### config.mk
export PLATFORM = ihp-sg13g2
export DESIGN_NAME = uart_arbiter
export DESIGN_NICKNAME = d
export VERILOG_FILES = /design/src/rtl/uart_arbiter.sv
export SDC_FILE = /design/constraint.sdc
export NUM_CORES = 1
export LEC_CHECK = 0
export BUFFER_PORTS_ARGS = -buffer_cell sg13g2_buf_4
export CAP_MARGIN = 20
export CORE_AREA = 35 35 98 101
export DETAILED_ROUTE_END_ITERATION = 12
export DIE_AREA = 0 0 133 136
export GPL_TIMING_DRIVEN = 0
export SLEW_MARGIN = 10
export SYNTH_ARGS = -nofsm -noshare
export SYNTH_HDL_FRONTEND = slang
export SYNTH_SLANG_ARGS = --single-unit
### constraint.sdc
create_clock -name clk -period 1.1 [get_ports clk]
set_input_delay 0.165 -clock clk [delete_from_list [all_inputs] [get_ports clk]]
set_output_delay 0.165 -clock clk [all_outputs]
set_load 0.02 [all_outputs]
### src/rtl/uart_arbiter.sv
// Round-robin arbiter sharing one UART byte port between N requesters.
// The granted requester's handshake passes through combinationally; req_lock holds the grant for up to MAX_BURST transfers.
module uart_arbiter #(
    parameter int N         = 2,
    parameter int MAX_BURST = 16
) (
    input  logic                                 clk,
    input  logic                                 reset_n,
    input  logic [N-1:0]                         req_valid,
    input  logic [N-1:0]                         req_wmask,
    input  logic [8*N-1:0]                       req_wdata,
    input  logic [N-1:0]                         req_lock,
    output logic [N-1:0]                         req_ready,
    output logic [7:0]                           req_rdata,
    output logic                                 uart_valid,
    output logic                                 uart_wmask,
    output logic [7:0]                           uart_wdata,
    input  logic                                 uart_ready,
    input  logic [7:0]                           uart_rdata,
    output logic                                 busy,
    output logic [((N > 1) ? $clog2(N) : 1)-1:0] owner
);

    localparam int          OW = (N > 1) ? $clog2(N) : 1;
    localparam int          BW = $clog2(MAX_BURST + 1);
    localparam int unsigned NU = N;

    typedef enum logic {ST_IDLE, ST_OWN} state_t;

    state_t          r_state;
    logic [OW-1:0]   r_owner;
    logic [OW-1:0]   r_rr;
    logic [BW-1:0]   r_burst;

    logic            w_own_valid;
    logic            w_own_wmask;
    logic            w_own_lock;
    logic [7:0]      w_own_wdata;
    logic            w_found;
    logic [OW-1:0]   w_pick;
    logic [OW-1:0]   w_rr_next;
    logic            w_done;
    logic            w_busy;

    // Select the current owner's request lines.
    always_comb begin
        w_own_valid = 1'b0;
        w_own_wmask = 1'b0;
        w_own_lock  = 1'b0;
        w_own_wdata = '0;
        for (int unsigned i = 0; i < NU; i++) begin
            if (r_owner == OW'(i)) begin
                w_own_valid = req_valid[i];
                w_own_wmask = req_wmask[i];
                w_own_lock  = req_lock[i];
                w_own_wdata = req_wdata[8*i +: 8];
            end
        end
    end

    // First pending requester scanning upward from the round-robin pointer.
    always_comb begin
        w_found = 1'b0;
        w_pick  = '0;
        for (int unsigned k = 0; k < NU; k++) begin
            if (!w_found && req_valid[(32'(r_rr) + k) % NU]) begin
                w_found = 1'b1;
                w_pick  = OW'((32'(r_rr) + k) % NU);
            end
        end
    end

    assign w_busy    = (r_state == ST_OWN);
    assign w_done    = w_busy && w_own_valid && uart_ready;
    assign w_rr_next = (r_owner == OW'(N - 1)) ? '0 : r_owner + 1'b1;

    always_ff @(posedge clk or negedge reset_n) begin
        if (!reset_n) begin
            r_state <= ST_IDLE;
            r_owner <= '0;
            r_rr    <= '0;
            r_burst <= '0;
        end else begin
            case (r_state)
                ST_IDLE: begin
                    if (w_found) begin
                        r_owner <= w_pick;
                        r_state <= ST_OWN;
                    end
                end
                ST_OWN: begin
                    if (w_done) begin
                        if (w_own_lock && ((int'(r_burst) + 1) < MAX_BURST)) begin
                            r_burst <= r_burst + 1'b1;
                        end else begin
                            r_state <= ST_IDLE;
                            r_rr    <= w_rr_next;
                            r_burst <= '0;
                        end
                    end else if (!w_own_valid && !w_own_lock) begin
                        // An idle, unlocked owner gives the port back.
                        r_state <= ST_IDLE;
                        r_rr    <= w_rr_next;
                        r_burst <= '0;
                    end
                end
                default: r_state <= ST_IDLE;
            endcase
        end
    end

    always_comb begin
        uart_valid = w_busy & w_own_valid;
        uart_wmask = w_busy & w_own_wmask;
        uart_wdata = w_busy ? w_own_wdata : '0;
        req_rdata  = uart_rdata;
        busy       = w_busy;
        owner      = r_owner;
        req_ready  = '0;
        for (int unsigned i = 0; i < NU; i++) begin
            req_ready[i] = w_busy && (r_owner == OW'(i)) && req_valid[i] && uart_ready;
        end
    end

endmodule

### ihp-sg13g2_excerpts/config.mk
# Some lines of ihp-sg13g2/config.mk
# The design's config.mk overrides what is set with ?=.
export DONT_USE_CELLS += \
sg13g2_lgcp_1 \
sg13g2_sighold \
sg13g2_slgcp_1 \
sg13g2_dfrbp_2
export IO_PLACER_V ?= Metal2
export IO_PLACER_H ?= Metal3
export MIN_ROUTING_LAYER    ?= Metal2
export MAX_ROUTING_LAYER    ?= Metal5
### ihp-sg13g2_excerpts/tech.lef
# Some lines of ihp-sg13g2/lef/sg13g2_tech.lef
LAYER Metal1
  TYPE ROUTING ;
  DIRECTION HORIZONTAL ;
  PITCH 0.42 ;
  WIDTH 0.16 ;
END Metal1
LAYER Metal2
  TYPE ROUTING ;
  DIRECTION VERTICAL ;
  PITCH 0.48 ;
  WIDTH 0.20 ;
END Metal2
LAYER Metal3
  TYPE ROUTING ;
  DIRECTION HORIZONTAL ;
  PITCH 0.42 ;
  WIDTH 0.20 ;
END Metal3
LAYER Metal4
  TYPE ROUTING ;
  DIRECTION VERTICAL ;
  PITCH 0.48 ;
  WIDTH 0.20 ;
END Metal4
LAYER Metal5
  TYPE ROUTING ;
  DIRECTION HORIZONTAL ;
  PITCH 0.42 ;
  WIDTH 0.20 ;
END Metal5
# Some lines of ihp-sg13g2/lef/sg13g2_stdcell.lef
SITE CoreSite
  CLASS CORE ;
  SIZE 0.48 BY 3.78 ;
END CoreSite
### ihp-sg13g2_excerpts/setRC.tcl
# Some lines of ihp-sg13g2/setRC.tcl
# Resistance in kohm and capacitance in pF, per um of wire. Final timing uses extracted values instead.
set_layer_rc -layer Metal2 -resistance 2.53519E-03 -capacitance 1.69121E-04
set_layer_rc -layer Metal3 -resistance 1.54329E-03 -capacitance 1.82832E-04
set_layer_rc -layer Metal4 -resistance 6.31424E-04 -capacitance 1.66454E-04
set_layer_rc -layer Metal5 -resistance 6.84051E-04 -capacitance 8.57431E-05
set_wire_rc -signal -resistance 2.07259E-03 -capacitance 1.73072E-04
set_wire_rc -clock -resistance 2.48603E-03 -capacitance 1.44812E-04
### ihp-sg13g2_excerpts/cells.lib
/* Excerpt of the cell library that the flow read, with its values unchanged. Cells: for some kinds
   of gate, the type with the most total area after synthesis of run 1. It also covers part of the
   worst setup path after layout of run 1. Some of that path's arcs have their delay table, in full.
   Further tables are examples, with their first few index points only. Everything else is left out.
   */
/* ihp-sg13g2/lib/sg13g2_stdcell_typ_1p20V_25C.lib */
library (sg13g2_stdcell_typ_1p20V_25C) {
  delay_model : table_lookup;
  capacitive_load_unit (1,pf);
  leakage_power_unit : "1pW";
  time_unit : "1ns";
  voltage_unit : "1V";
  nom_temperature : 25;
  nom_voltage : 1.2;
  operating_conditions (sg13g2_stdcell_typ_1p20V_25C) {
    process : 1;
    temperature : 25;
    voltage : 1.2;
  }
  lu_table_template (TIMING_DELAY_7x7ds1) {
    variable_1 : input_net_transition;
    variable_2 : total_output_net_capacitance;
  }
  power_lut_template (passive_POWER_7x1ds1) {
    variable_1 : input_transition_time;
  }
  cell (sg13g2_and2_1) {
    area : 9.072;
    cell_leakage_power : 137.61;
    pin (X) {
      direction : "output";
      function : "(A*B)";
    }
    pin (A) {
      direction : "input";
      capacitance : 0.00254256;
    }
    pin (B) {
      direction : "input";
      capacitance : 0.00253612;
    }
  }
  cell (sg13g2_buf_1) {
    area : 7.2576;
    cell_leakage_power : 110.317;
    pin (X) {
      direction : "output";
      function : "A";
    }
    pin (A) {
      direction : "input";
      capacitance : 0.00226339;
    }
  }
  cell (sg13g2_buf_4) {
    area : 14.5152;
    pin (X) {
      direction : "output";
      function : "A";
      timing () {
        related_pin : "A";
        timing_sense : positive_unate;
        timing_type : combinational;
        cell_rise (TIMING_DELAY_7x7ds1) {
          index_1 ("0.0186, 0.0966, 0.174, 0.3294, 0.6408, 1.263, 2.5074");
          index_2 ("0.001, 0.0936, 0.156, 0.2592, 0.432, 0.72, 1.2");
          values ( \
            "0.0708627, 0.146472, 0.190494, 0.262318, 0.382614, 0.582578, 0.915767", \
            "0.112562, 0.189354, 0.233147, 0.305124, 0.425221, 0.625319, 0.958699", \
            "0.142069, 0.221334, 0.264958, 0.336668, 0.456993, 0.657009, 0.989728", \
            "0.186016, 0.270647, 0.313167, 0.384914, 0.504516, 0.704125, 1.03711", \
            "0.250398, 0.343617, 0.387176, 0.458528, 0.576566, 0.774763, 1.10751", \
            "0.343592, 0.452729, 0.497676, 0.567669, 0.685707, 0.882699, 1.21466", \
            "0.476174, 0.609273, 0.659483, 0.731131, 0.84833, 1.04444, 1.3752" \
          );
        }
      }
    }
    pin (A) {
      direction : "input";
      capacitance : 0.00370215;
    }
  }
  cell (sg13g2_dfrbpq_1) {
    area : 48.9888;
    cell_leakage_power : 510.516;
    pin (Q) {
      direction : "output";
      function : "IQ";
      timing () {
        related_pin : "CLK";
        timing_sense : non_unate;
        timing_type : rising_edge;
        cell_rise (TIMING_DELAY_7x7ds1) {
          index_1 ("0.0186, 0.0966, 0.174, 0.3294, 0.6408, 1.263, 2.5074");
          index_2 ("0.001, 0.0234, 0.039, 0.0648, 0.108, 0.18, 0.3");
          values ( \
            "0.156312, 0.221556, 0.264872, 0.336742, 0.456284, 0.655461, 0.98727", \
            "0.193883, 0.259702, 0.303134, 0.374646, 0.494267, 0.693571, 1.02603", \
            "0.219552, 0.28525, 0.328671, 0.400172, 0.519756, 0.718981, 1.05283", \
            "0.258003, 0.323679, 0.367198, 0.438686, 0.558207, 0.75734, 1.0894", \
            "0.313349, 0.378983, 0.422406, 0.494019, 0.613563, 0.812697, 1.14462", \
            "0.389671, 0.455303, 0.498808, 0.570266, 0.689911, 0.889149, 1.22102", \
            "0.492522, 0.55849, 0.601935, 0.673454, 0.793027, 0.992345, 1.32417" \
          );
        }
      }
    }
    pin (CLK) {
      direction : "input";
      capacitance : 0.00276968;
      internal_power () {
        rise_power (passive_POWER_7x1ds1) {
          index_1 ("0.0186, 0.0966");
          values ( \
            "0.0110468, 0.0106605" \
          );
        }
      }
    }
    pin (D) {
      direction : "input";
      capacitance : 0.00141962;
    }
    pin (RESET_B) {
      direction : "input";
      capacitance : 0.00508666;
    }
    ff (IQ,IQN) {
      clear : "RESET_B'";
      clocked_on : "CLK";
      next_state : "D";
    }
  }
  cell (sg13g2_mux2_1) {
    area : 18.144;
    cell_leakage_power : 246.339;
    pin (X) {
      direction : "output";
      function : "(!S*A0)+(S*A1)";
    }
    pin (A0) {
      direction : "input";
      capacitance : 0.00278055;
    }
    pin (A1) {
      direction : "input";
      capacitance : 0.00288461;
    }
    pin (S) {
      direction : "input";
      capacitance : 0.00505031;
    }
  }
}
# Word level (Yosys, flattened, before mapping)
# Index checks and enable logic that the tools add are counted.
# Widths: inputs -> output; s select.
[op_classes]
addsub = 4
order_cmp = 3
n_eq_ne = 1
muxes = 25
bitwise = 4
n_reduce_logical = 18
[op_table]
columns = ["op", "count"]
rows = [
  ["$mux 1", 19],
  ["$mux 8", 2],
  ["$mux 5", 3],
  ["$logic_and 1x1->1", 11],
  ["$add 5x1->6 const B", 1],
  ["$lt 6x5->1 const B", 1],
  ["$add 5x1->5 const B", 1],
  ["$lt 1x2->1 const B", 2],
  ["$reduce_and 2->1", 2],
  ["$logic_not 1->1", 3],
  ["$reduce_and 3->1", 1],
  ["$add 1x1->1 const B", 2],
  ["$and 1x1->1", 2],
  ["$ne 2x2->1 const B", 1],
  ["$not 1->1", 2],
  ["$pmux 1 s2", 1],
  ["$reduce_bool 2->1", 1],
]
[totals]
register_bits = 8
out_inout_bits = 22
elab_cells = 59

# Depth between registers and ports, before layout
# Gate-level depths: netlist of run 1.
[logic_depth]
depth_word = 8
depth_mapped = 5
mapped_depth_nobuf = 4

# Least setup slack after synthesis of run 1
# OpenSTA, ideal clock, no wires.
[synth_timing]
path_type = "reg2reg"
start = "reg r_owner, in the netlist owner"
end = "reg r_rr"
setup_time_ns = 0.122
t_arrival_ns = 0.936
t_required_ns = 0.978
path_slack_ns = 0.042
stages_incl_launch_ff = 6
path_buffers = 1
period_less_slack_ns = 1.058
path_cell_list = "dfrbpq_1 > buf_8 > mux2_2 > nand3_1 > mux2_1 > mux2_1"
[synth_between]
elab_chain_len = 5
word_cells_on_any_way = 16
[synth_lines]
columns = ["item", "line", "rtl"]
rows = [
  ["start, declared", "31", "logic [OW-1:0] r_owner;"],
  ["start signal, assigned", "87", "r_owner <= w_pick;"],
  ["$mux 1", "52", "if (r_owner == OW'(i)) begin"],
  ["$logic_and 1x1->1 / $logic_not 1->1 (equally long branches)", "74, 100", ""],
  ["$logic_and 1x1->1, on equally long branches", "74, 100", ""],
  ["$ne 2x2->1 (no line) / $reduce_bool 2->1 (equally long branches)", "n/a", ""],
  ["$reduce_and 3->1 (no line)", "n/a", ""],
  ["end signal, assigned", "97", "r_rr <= w_rr_next;"],
  ["end signal, assigned", "103", "r_rr <= w_rr_next;"],
  ["end, declared", "32", "logic [OW-1:0] r_rr;"],
]
# Parallel ways exist; a longest one is shown, timed or not. The select of a mux whose other input is x is not followed.
# A chain may end at the register's enable or synchronous reset.

# Worst setup path after layout of run 1
[layout_timing]
start = "reg r_state, in the netlist busy"
end = "out uart_wdata[4]"
[layout_between]
elab_chain_len = 1
[layout_lines]
columns = ["item", "line", "rtl"]
rows = [
  ["start, declared", "30", "state_t r_state;"],
  ["start signal, assigned", "79", "r_state <= ST_IDLE;"],
  ["start signal, assigned", "88", "r_state <= ST_OWN;"],
  ["start signal, assigned", "96", "r_state <= ST_IDLE;"],
  ["$mux 8", "115", "uart_wdata = w_busy ? w_own_wdata : '0;"],
  ["end, declared", "17", "output logic [7:0] uart_wdata,"],
]
# Every way passes these cells.

# The excerpt's cells in the synthesized netlist of run 1
[synth_cells_by_type]
columns = ["cell_type", "count", "area_um2"]
rows = [
  ["dfrbpq_1", 7, 342.9],
  ["mux2_1", 12, 217.7],
  ["and2_1", 14, 127.0],
  ["buf_1", 10, 72.6],
  ["other types (18)", 33, 346.5],
  ["all cells", 76, 1106.7],
]

# Worst setup path after layout of run 1, arc by arc
# Loads are pin plus wire capacitance. Wire resistance can move a delay away from a plain table lookup.
[layout_launch]
path_type = "reg2out"
launch_clk_at_ns = 0.1478
[layout_path_arcs]
columns = ["cell_type", "arc", "edge_in_out", "wire_delay_in_ns", "input_slew_ns", "fanout", "load_pF", "arc_delay_ns"]
rows = [
  ["dfrbpq_1", "CLK -> Q", "rise -> rise", 0.0000, 0.0431, 2, 0.0061, 0.1829],
  ["buf_2", "A -> X", "rise -> rise", 0.0000, 0.0354, 3, 0.0145, 0.0848],
  ["buf_4", "A -> X", "rise -> rise", 0.0002, 0.0404, 8, 0.0365, 0.1115],
  ["buf_8", "A -> X", "rise -> rise", 0.0003, 0.0518, 3, 0.0201, 0.0795],
  ["buf_8", "A -> X", "rise -> rise", 0.0000, 0.0247, 8, 0.0299, 0.0700],
  ["and2_1", "A -> X", "rise -> rise", 0.0001, 0.0277, 1, 0.0054, 0.0836],
  ["buf_4", "A -> X", "rise -> rise", 0.0000, 0.0348, 1, 0.0296, 0.1026],
]
[layout_capture]
t_arrival_ns = 0.8642
t_required_ns = 0.9350
path_slack_ns = 0.0708

==> results.toml, run 1 <==
[outcome]
outcome = "finished clean"

[placement]
preCtsSetupSlack_ns = -0.0326
detailed_place_hpwl_um = 3830
placed_area_um2 = 1800
gp_congestion = 0.575
port-buffer-count = 46

[timing]
finalSetupViolations = 0
drv_fanout = 0
fin_crit_sh = 0.936
slew_headroom = 0.912
final_hold_viol_count = 0
slew_violations = 0
whs_ns = 0.215
worst_clock_skew_ns = 0.00152
rsz0062_at_grt = "false"
post-route-min-period_ns = 1.03
tightest_slew_ns = 0.221
fmax_mhz = 972
fin_ws_ns = 0.0708

[worst_setup_path]
critPathArrivalTime_ns = 0.86
reg2reg_depth = 5
crit_required_ns = 0.94
end_kind = "output pin"
critPathKind = "reg -> out"
cp-start-kind = "flop"
cp_max_fo = 8
r2r-start = "owner"
startpoint = "busy"

[global_routing]
grt_pass1_vias = 718
grt_remaining_overflow = 0
antenna_found_initial = 0
grt_pass1_wl_um = 5720
grt_usage = 0.0309
grt_max_degree = 9

[detailed_routing]
num_vias = 670
firstDrtPassIters = 2
wl_metal4_um = 4
wl_metal2_um = 1850
post-route-drc-count = 0
wirelength_um = 4140
vias_per_cell = 5.11
postRouteAntennaNets = 0
drt-initial-drc-count = 15
routed-wl-metal3_um = 2290
wl_per_cell_um = 31.6

[worst_hold_path]
hold_class = "in -> reg"
min_from = "req_valid[1]"
holdPathStages = 3

[final_layout]
nets = 165
design_area_um2 = 1900
drive_gt1_frac = 0.427
syn2layout_area_growth_pct = 71.6
diodes = 0
fin_util = 0.500

[clock_tree]
clkSlewWorstSetupHoldPaths_ns = 0.04
cts.sinks = 7
clk_latency_ns = 0.15
cts_tree = "built"
cts-root-buf = "buf_2"
cts_buffers = 3
h-tree-depth = 1
clock_path_buffers = 2

[synthesis]
synth_area_um2 = 1110
syn_inst = 76
synth_cell_type_count = 22
avgSynthCellArea_um2 = 14.6
synth_seq_cells = 7
yosysWarnings = 1
synth_nets = 109
ys_seq_area_frac = 0.310

[die]
die_h_um = 136
core_area_um2 = 3800
start_util = 0.291
num_tap_cells = 0
ios = 55
die_w_um = 133
dieArea_um2 = 18100
rows = 16

[pwr]
irDropWorstVdd_uv = 3870
p_leak_nw = 138
finalPower_w = 0.00183
p_per_area_nw_per_um2 = 965

[job]
cap_violations = 0
## final timing paths
path                                 end  slack [ns]
min in group asynchronous     r_burst[0]        0.22
min reg2reg                        owner        0.31
max reg2reg                         r_rr        0.07
min                                owner        0.21
max in group asynchronous     r_burst[2]        0.86
max                        uart_wdata[4]        0.07
## where the power goes
group / switching [W] / internal, W / total, W
registers: 0.0000541 / 0.000467 / 0.000521
logic: 0.000496 / 0.000704 / 0.00120
clock network: 0.0000546 / 0.0000564 / 0.000111
total: 0.000605 / 0.00123 / 0.00183
## cells in the mapped netlist, drive strengths merged
master   n  area, um2
a21oi    2       18.1
o21ai    2       18.1
a21o     2       25.4
buf     12        105
nand2b   3       27.2
mux2    13        238
a22oi    2       21.7
nor2     2       14.5
nand2    3       21.8
nor2b    2       18.1
nand3    4       36.3
and4     2       29.0
and2    14        127
nand4    2       21.8
xor2     1       14.5
or3      1       12.7
or2      1       9.07
dfrbpq   7        343
inv      1       5.44
## layout make-up
cell class | count | area, um2
inverters | 1 | 5.44
flip-flops and latches | 7 | 343
repair buffers | 52 | 751
fillers | 218 | 1900
multi-input cells | 56 | 653
plain buffers | 11 | 114
clock buffers | 3 | 27.2
clock inverters | 1 | 5.44
## critical path: stages, from the launching register on
cell and delay, ns:
dfrbpq_1 0.18, buf_2 0.08, buf_4 0.11, buf_8 0.08, buf_8 0.07, and2_1 0.08, buf_4 0.10
## placed cells by master, fill, tap and decap left out, drive strengths merged, types with 2 or more instances in the layout
master and instances:
buf 66, nor2 2, a21o 2, nor2b 2, nand4 2, nand2b 3
dfrbpq 7, o21ai 2, nand2 3, a21oi 2, mux2 13, inv 2
a22oi 2, and4 2, nand3 4, and2 14
## repair_timing
| item | CTS | global route |
|---|---|---|
| setup buffers | 1 | 2 |
| endpoints found under the setup margin | 10 | 9 |
| pin swaps | 0 | 1 |
| resized for setup | 8 | 2 |
| hold buffers | 0 | 0 |
## registers in the layout, indices dropped and copies added (netlist names)
register / cells
owner: 1
r_burst: 4
r_rr: 1
busy: 1
## routing by layer
metal   global-route usage  part of all wire  vias up
Metal4                   0           0.00097        0
Metal3              0.0590              0.55        2
Metal2              0.0649              0.45      298
Metal1                   -                 -      370
Metal5                   0                 0        -
## through the flow
step,TNS (ns),std cells
after CTS,0,129
after floorplan,0,76
final,0,131
after global routing,0,131
after detailed placement,-0.161,125
after global placement,0,122
## cell families (layout without fill, tap and decap cells)
logic type      count (synthesis)  count (layout)  share of synthesized area
buf+inv                        13              68                      0.100
simple gates                   34              34                      0.287
flops                           7               7                      0.310
compound gates                  8               8                     0.0753
mux                            13              13                      0.215
xor+xnor                        1               1                     0.0131
Power figures use the tool's default switching activity.
==> run 2: changes to the inputs <==
==> constraint.sdc (replaced) <==
create_clock -name clk -period 1.1 [get_ports clk]
set_input_delay 0.055 -clock clk [delete_from_list [all_inputs] [get_ports clk]]
set_output_delay 0.055 -clock clk [all_outputs]
set_load 0.02 [all_outputs]
==> results.toml, run 2 (synthesized netlist as in run 1, its figures left out) <==
[worst_setup_path]
end_kind = "flop"
reg2reg_to = "r_rr"
reg2reg_slack_ns = 0.06
cp-start-kind = "flop"
crit_required_ns = 1.14
critPathKind = "reg -> reg"
cp_max_fo = 8
reg2reg_depth = 6
r2r-start = "busy"
critPathArrivalTime_ns = 1.08

[final_layout]
final_common_cell = "buf_4"
regArea_um2 = 343
diodes = 0
multi_input_area_um2 = 653
largest_reg_flops = 4
syn2layout_area_growth_pct = 69.8
num-fill-cells = 221
nets = 166
final_cell_mix = "buf_4 (47), and2_1 (14), mux2_1 (12)"
drive_gt1_frac = 0.432
regMostFlops = "r_burst"

[timing]
rsz0062_at_grt = "false"
drv_fanout = 0
worst_clock_skew_ns = 0.00151
slew_headroom = 0.911
fmax_mhz = 957
finalSetupViolations = 0
whs_ns = 0.104
slew_violations = 0
fin_crit_sh = 0.950
finalSetupTns_ns = 0
post-route-min-period_ns = 1.04
tightest_slew_ns = 0.222
final_hold_viol_count = 0

[pwr]
p_leak_nw = 139
irDropWorstVdd_uv = 4880
finalPower_w = 0.00178
p_per_area_nw_per_um2 = 949

[global_routing]
grt_pass1_wl_um = 5770
grt_max_degree = 9
grt_remaining_overflow = 0
grt_usage = 0.0310
grt_pass1_vias = 718
antenna_found_initial = 0

[detailed_routing]
num_vias = 675
wl_metal4_um = 0
wl_per_cell_um = 31.7
firstDrtPassIters = 4
drt-initial-drc-count = 15
wl_metal2_um = 1890
wirelength_um = 4180
vias_per_cell = 5.11
routed-wl-metal3_um = 2290
postRouteAntennaNets = 0
post-route-drc-count = 0

[clock_tree]
clk_latency_ns = 0.15
cts_buffers = 3
cts_tree = "built"
h-tree-depth = 1
cts.sinks = 7
clkSlewWorstSetupHoldPaths_ns = 0.04
clock_path_buffers = 2
cts-root-buf = "buf_2"
hold_buffers = 0

[die]
die_w_um = 133
start_util = 0.291
core_area_um2 = 3800
ios = 55
dieArea_um2 = 18100
num_tap_cells = 0
rows = 16
die_h_um = 136

[outcome]
outcome = "finished clean"

[placement]
detailed_place_hpwl_um = 3830
port-buffer-count = 46
gp_congestion = 0.575

[job]
cap_violations = 0

[worst_hold_path]
holdPathStages = 3
min_from = "req_valid[1]"
hold_class = "in -> reg"
min_to = "owner"
-- run 2: stage by stage --
stage                     area [um2]  worst slack (ns)  cells  utilization
after floorplan                 1110            0.0418     76            -
after global placement          1770            0.0598    122        0.467
after detailed placement        1800            0.0331    125        0.472
after CTS                       1840            0.0104    129        0.484
after global routing            1880           0.00253    132        0.494
final                           1880            0.0552    132        0.494
-- run 2: worst max path at each step --
stage                     startpoint            end  slack, ns  cells past startpoint
after CTS                      owner  uart_wdata[5]       0.01                      6
after global placement         owner           r_rr       0.06                      5
after global routing            busy           r_rr      0.003                      6
final                           busy           r_rr       0.06                      6
after floorplan                owner           r_rr       0.04                      5
after detailed placement        busy           r_rr       0.03                      5
-- run 2: repair_timing --
item | 4_1_cts | 5_1_grt
gates resized for setup | 4 | 4
setup endpoints to repair | 10 | 10
setup buffers | 0 | 3
pin swaps | 0 | 2
gates cloned | 0 | 0
-- run 2: worst max-delay path: stages, from the launching register on --
cell	delay, ns
dfrbpq_1	0.18
buf_2	0.08
buf_2	0.11
and2_1	0.08
a22oi_1	0.16
mux2_1	0.16
mux2_1	0.16
-- run 2: power breakdown --
group / total [W] / internal, W / switching [W]
clock network: 0.000111 / 0.0000564 / 0.0000546
logic: 0.00115 / 0.000662 / 0.000487
registers: 0.000523 / 0.000467 / 0.0000558
-- run 2: cell type report --
class                           instances  area share
Timing Repair Buffer                   52       0.392
Multi-Input combinational cell         56       0.347
Sequential cell                         7       0.182
Buffer                                 12      0.0579
Clock buffer                            3      0.0145
Clock inverter                          1     0.00290
Inverter                                1     0.00290
-- run 2: routing by layer --
| layer | global-route usage | part of all wire | vias up |
|---|---|---|---|
| Metal1 | - | - | 371 |
| Metal3 | 0.0592 | 0.55 | 0 |
| Metal2 | 0.0654 | 0.45 | 304 |
| Metal5 | 0 | 0 | - |
| Metal4 | 0 | 0 | 0 |
==> run 3: changes to the inputs <==
--- a/config.mk
+++ b/config.mk
@@ -7,11 +7,11 @@
 export LEC_CHECK = 0
 export BUFFER_PORTS_ARGS = -buffer_cell sg13g2_buf_4
 export CAP_MARGIN = 20
-export CORE_AREA = 35 35 98 101
+export CORE_AREA = 30 30 93 96
 export DETAILED_ROUTE_END_ITERATION = 12
-export DIE_AREA = 0 0 133 136
+export DIE_AREA = 0 0 123 126
 export GPL_TIMING_DRIVEN = 0
-export SLEW_MARGIN = 10
+export SLEW_MARGIN = 40
 export SYNTH_ARGS = -nofsm -noshare
 export SYNTH_HDL_FRONTEND = slang
 export SYNTH_SLANG_ARGS = --single-unit
==> results.toml, run 3 (synthesized netlist as in run 1, its figures left out) <==
[die]
dieArea_um2 = 15500
num_tap_cells = 0
start_util = 0.276
die_w_um = 123
die_h_um = 126
core_area_um2 = 4010
ios = 55
rows = 17

[placement]
port-buffer-count = 46
placed_area_um2 = 1800
gp_congestion = 0.584
detailed_place_hpwl_um = 3610

[timing]
slew_violations = 0
post-route-min-period_ns = 1.05
worst_clock_skew_ns = 0.00120
fmax_mhz = 955
finalSetupViolations = 0
fin_crit_sh = 0.952
tightest_slew_ns = 0.227
slew_headroom = 0.910
finalSetupTns_ns = 0
drv_fanout = 0
final_hold_viol_count = 0

[pwr]
irDropWorstVdd_uv = 6770
p_per_area_nw_per_um2 = 952
p_leak_nw = 151

[outcome]
outcome = "finished clean"

[global_routing]
grt_remaining_overflow = 0
antenna_found_initial = 0
grt_pass1_vias = 670
grt_max_degree = 9
grt_usage = 0.0352
grt_pass1_wl_um = 5660

[final_layout]
design_area_um2 = 1860
final_cell_mix = "buf_4 (47), and2_1 (14), mux2_1 (12)"
nets = 163
diodes = 0
regMostFlops = "r_burst"
final_common_cell = "buf_4"
largest_reg_flops = 4
syn2layout_area_growth_pct = 67.7
drive_gt1_frac = 0.434

[clock_tree]
hold_buffers = 0
cts.sinks = 7
clock_path_buffers = 2
cts_tree = "built"
cts-root-buf = "buf_2"
cts_buffers = 3
h-tree-depth = 1
clk_latency_ns = 0.15
clkSlewWorstSetupHoldPaths_ns = 0.05

[worst_setup_path]
critPathArrivalTime_ns = 1.08
cp_max_fo = 8
critPathKind = "reg -> reg"
crit_required_ns = 1.14
cp-start-kind = "flop"
end_kind = "flop"
reg2reg_depth = 5

[detailed_routing]
wl_per_cell_um = 31.0
vias_per_cell = 5.12
postRouteAntennaNets = 0
wirelength_um = 4000
drt-initial-drc-count = 20
post-route-drc-count = 0
firstDrtPassIters = 2
num_vias = 660

[worst_hold_path]
hold_class = "in -> reg"
holdPathStages = 3

[job]
cap_violations = 0
==> run 3: cell types whose count changed in the layout (fill, tap and decap cells not counted) <==
cell / before / now
dfrbpq_1: 7 / 6
buf_2: 7 / 5
dfrbpq_2: 0 / 1
buf_1: 11 / 10
==> run 3: path summary, 6_finish.rpt <==
path	startpoint	endpoint	slack (ns)
max	owner	r_rr	0.05
min	req_valid[1]	owner	0.1
max reg2reg	owner	r_rr	0.05
min reg2reg	r_rr	owner	0.32
max in group asynchronous	reset_n	busy	0.97
min in group asynchronous	reset_n	r_burst[3]	0.11
==> run 3: repair_timing <==
item	CTS	global route
gates resized for setup	5	2
pin swaps	0	1
setup buffers	0	1
endpoints found under the setup margin	11	2
==> run 3: worst max-delay path: stages, from the launching register on <==
cell and delay, ns:
dfrbpq_2 0.20, buf_8 0.09, mux2_2 0.15, nand3_1 0.14
mux2_1 0.19, mux2_1 0.16
==> run 3: cell type report <==
| type | instances | area, um2 |
|---|---|---|
| flip-flops and latches | 7 | 345 |
| clock buffers | 3 | 27.2 |
| fillers | 248 | 2150 |
| multi-input cells | 56 | 653 |
| clock inverters | 1 | 5.44 |
| repair buffers | 50 | 722 |
| inverters | 1 | 5.44 |
| plain buffers | 11 | 98.0 |
==> run 3: report_power, final <==
part           internal [W]  total (W)  switching (W)
logic              0.000645    0.00113       0.000483
registers          0.000470   0.000522      0.0000522
clock network     0.0000566   0.000117      0.0000607
total               0.00117    0.00177       0.000596
==> run 3: layer usage <==
| metal | vias up | track usage | routed length [um] |
|---|---|---|---|
| Metal5 | - | 0 | 0 |
| Metal4 | 0 | 0 | 0 |
| Metal3 | 0 | 0.0558 | 1720 |
| Metal2 | 295 | 0.0893 | 2290 |
| Metal1 | 365 | - | - |
==> run 3: per-stage QoR <==
step	utilization	instances	hold slack [ns]	setup WS [ns]	power, W
after floorplan	-	76	0.152	0.0418	0.00115
after global placement	0.443	122	0.244	0.0463	0.00158
after detailed placement	0.448	125	0.244	0.0326	0.00162
after CTS	0.459	128	0.0931	0.00674	0.00178
after global routing	0.463	129	0.0969	-0.00717	0.00186
final	0.463	129	0.0991	0.0528	0.00177
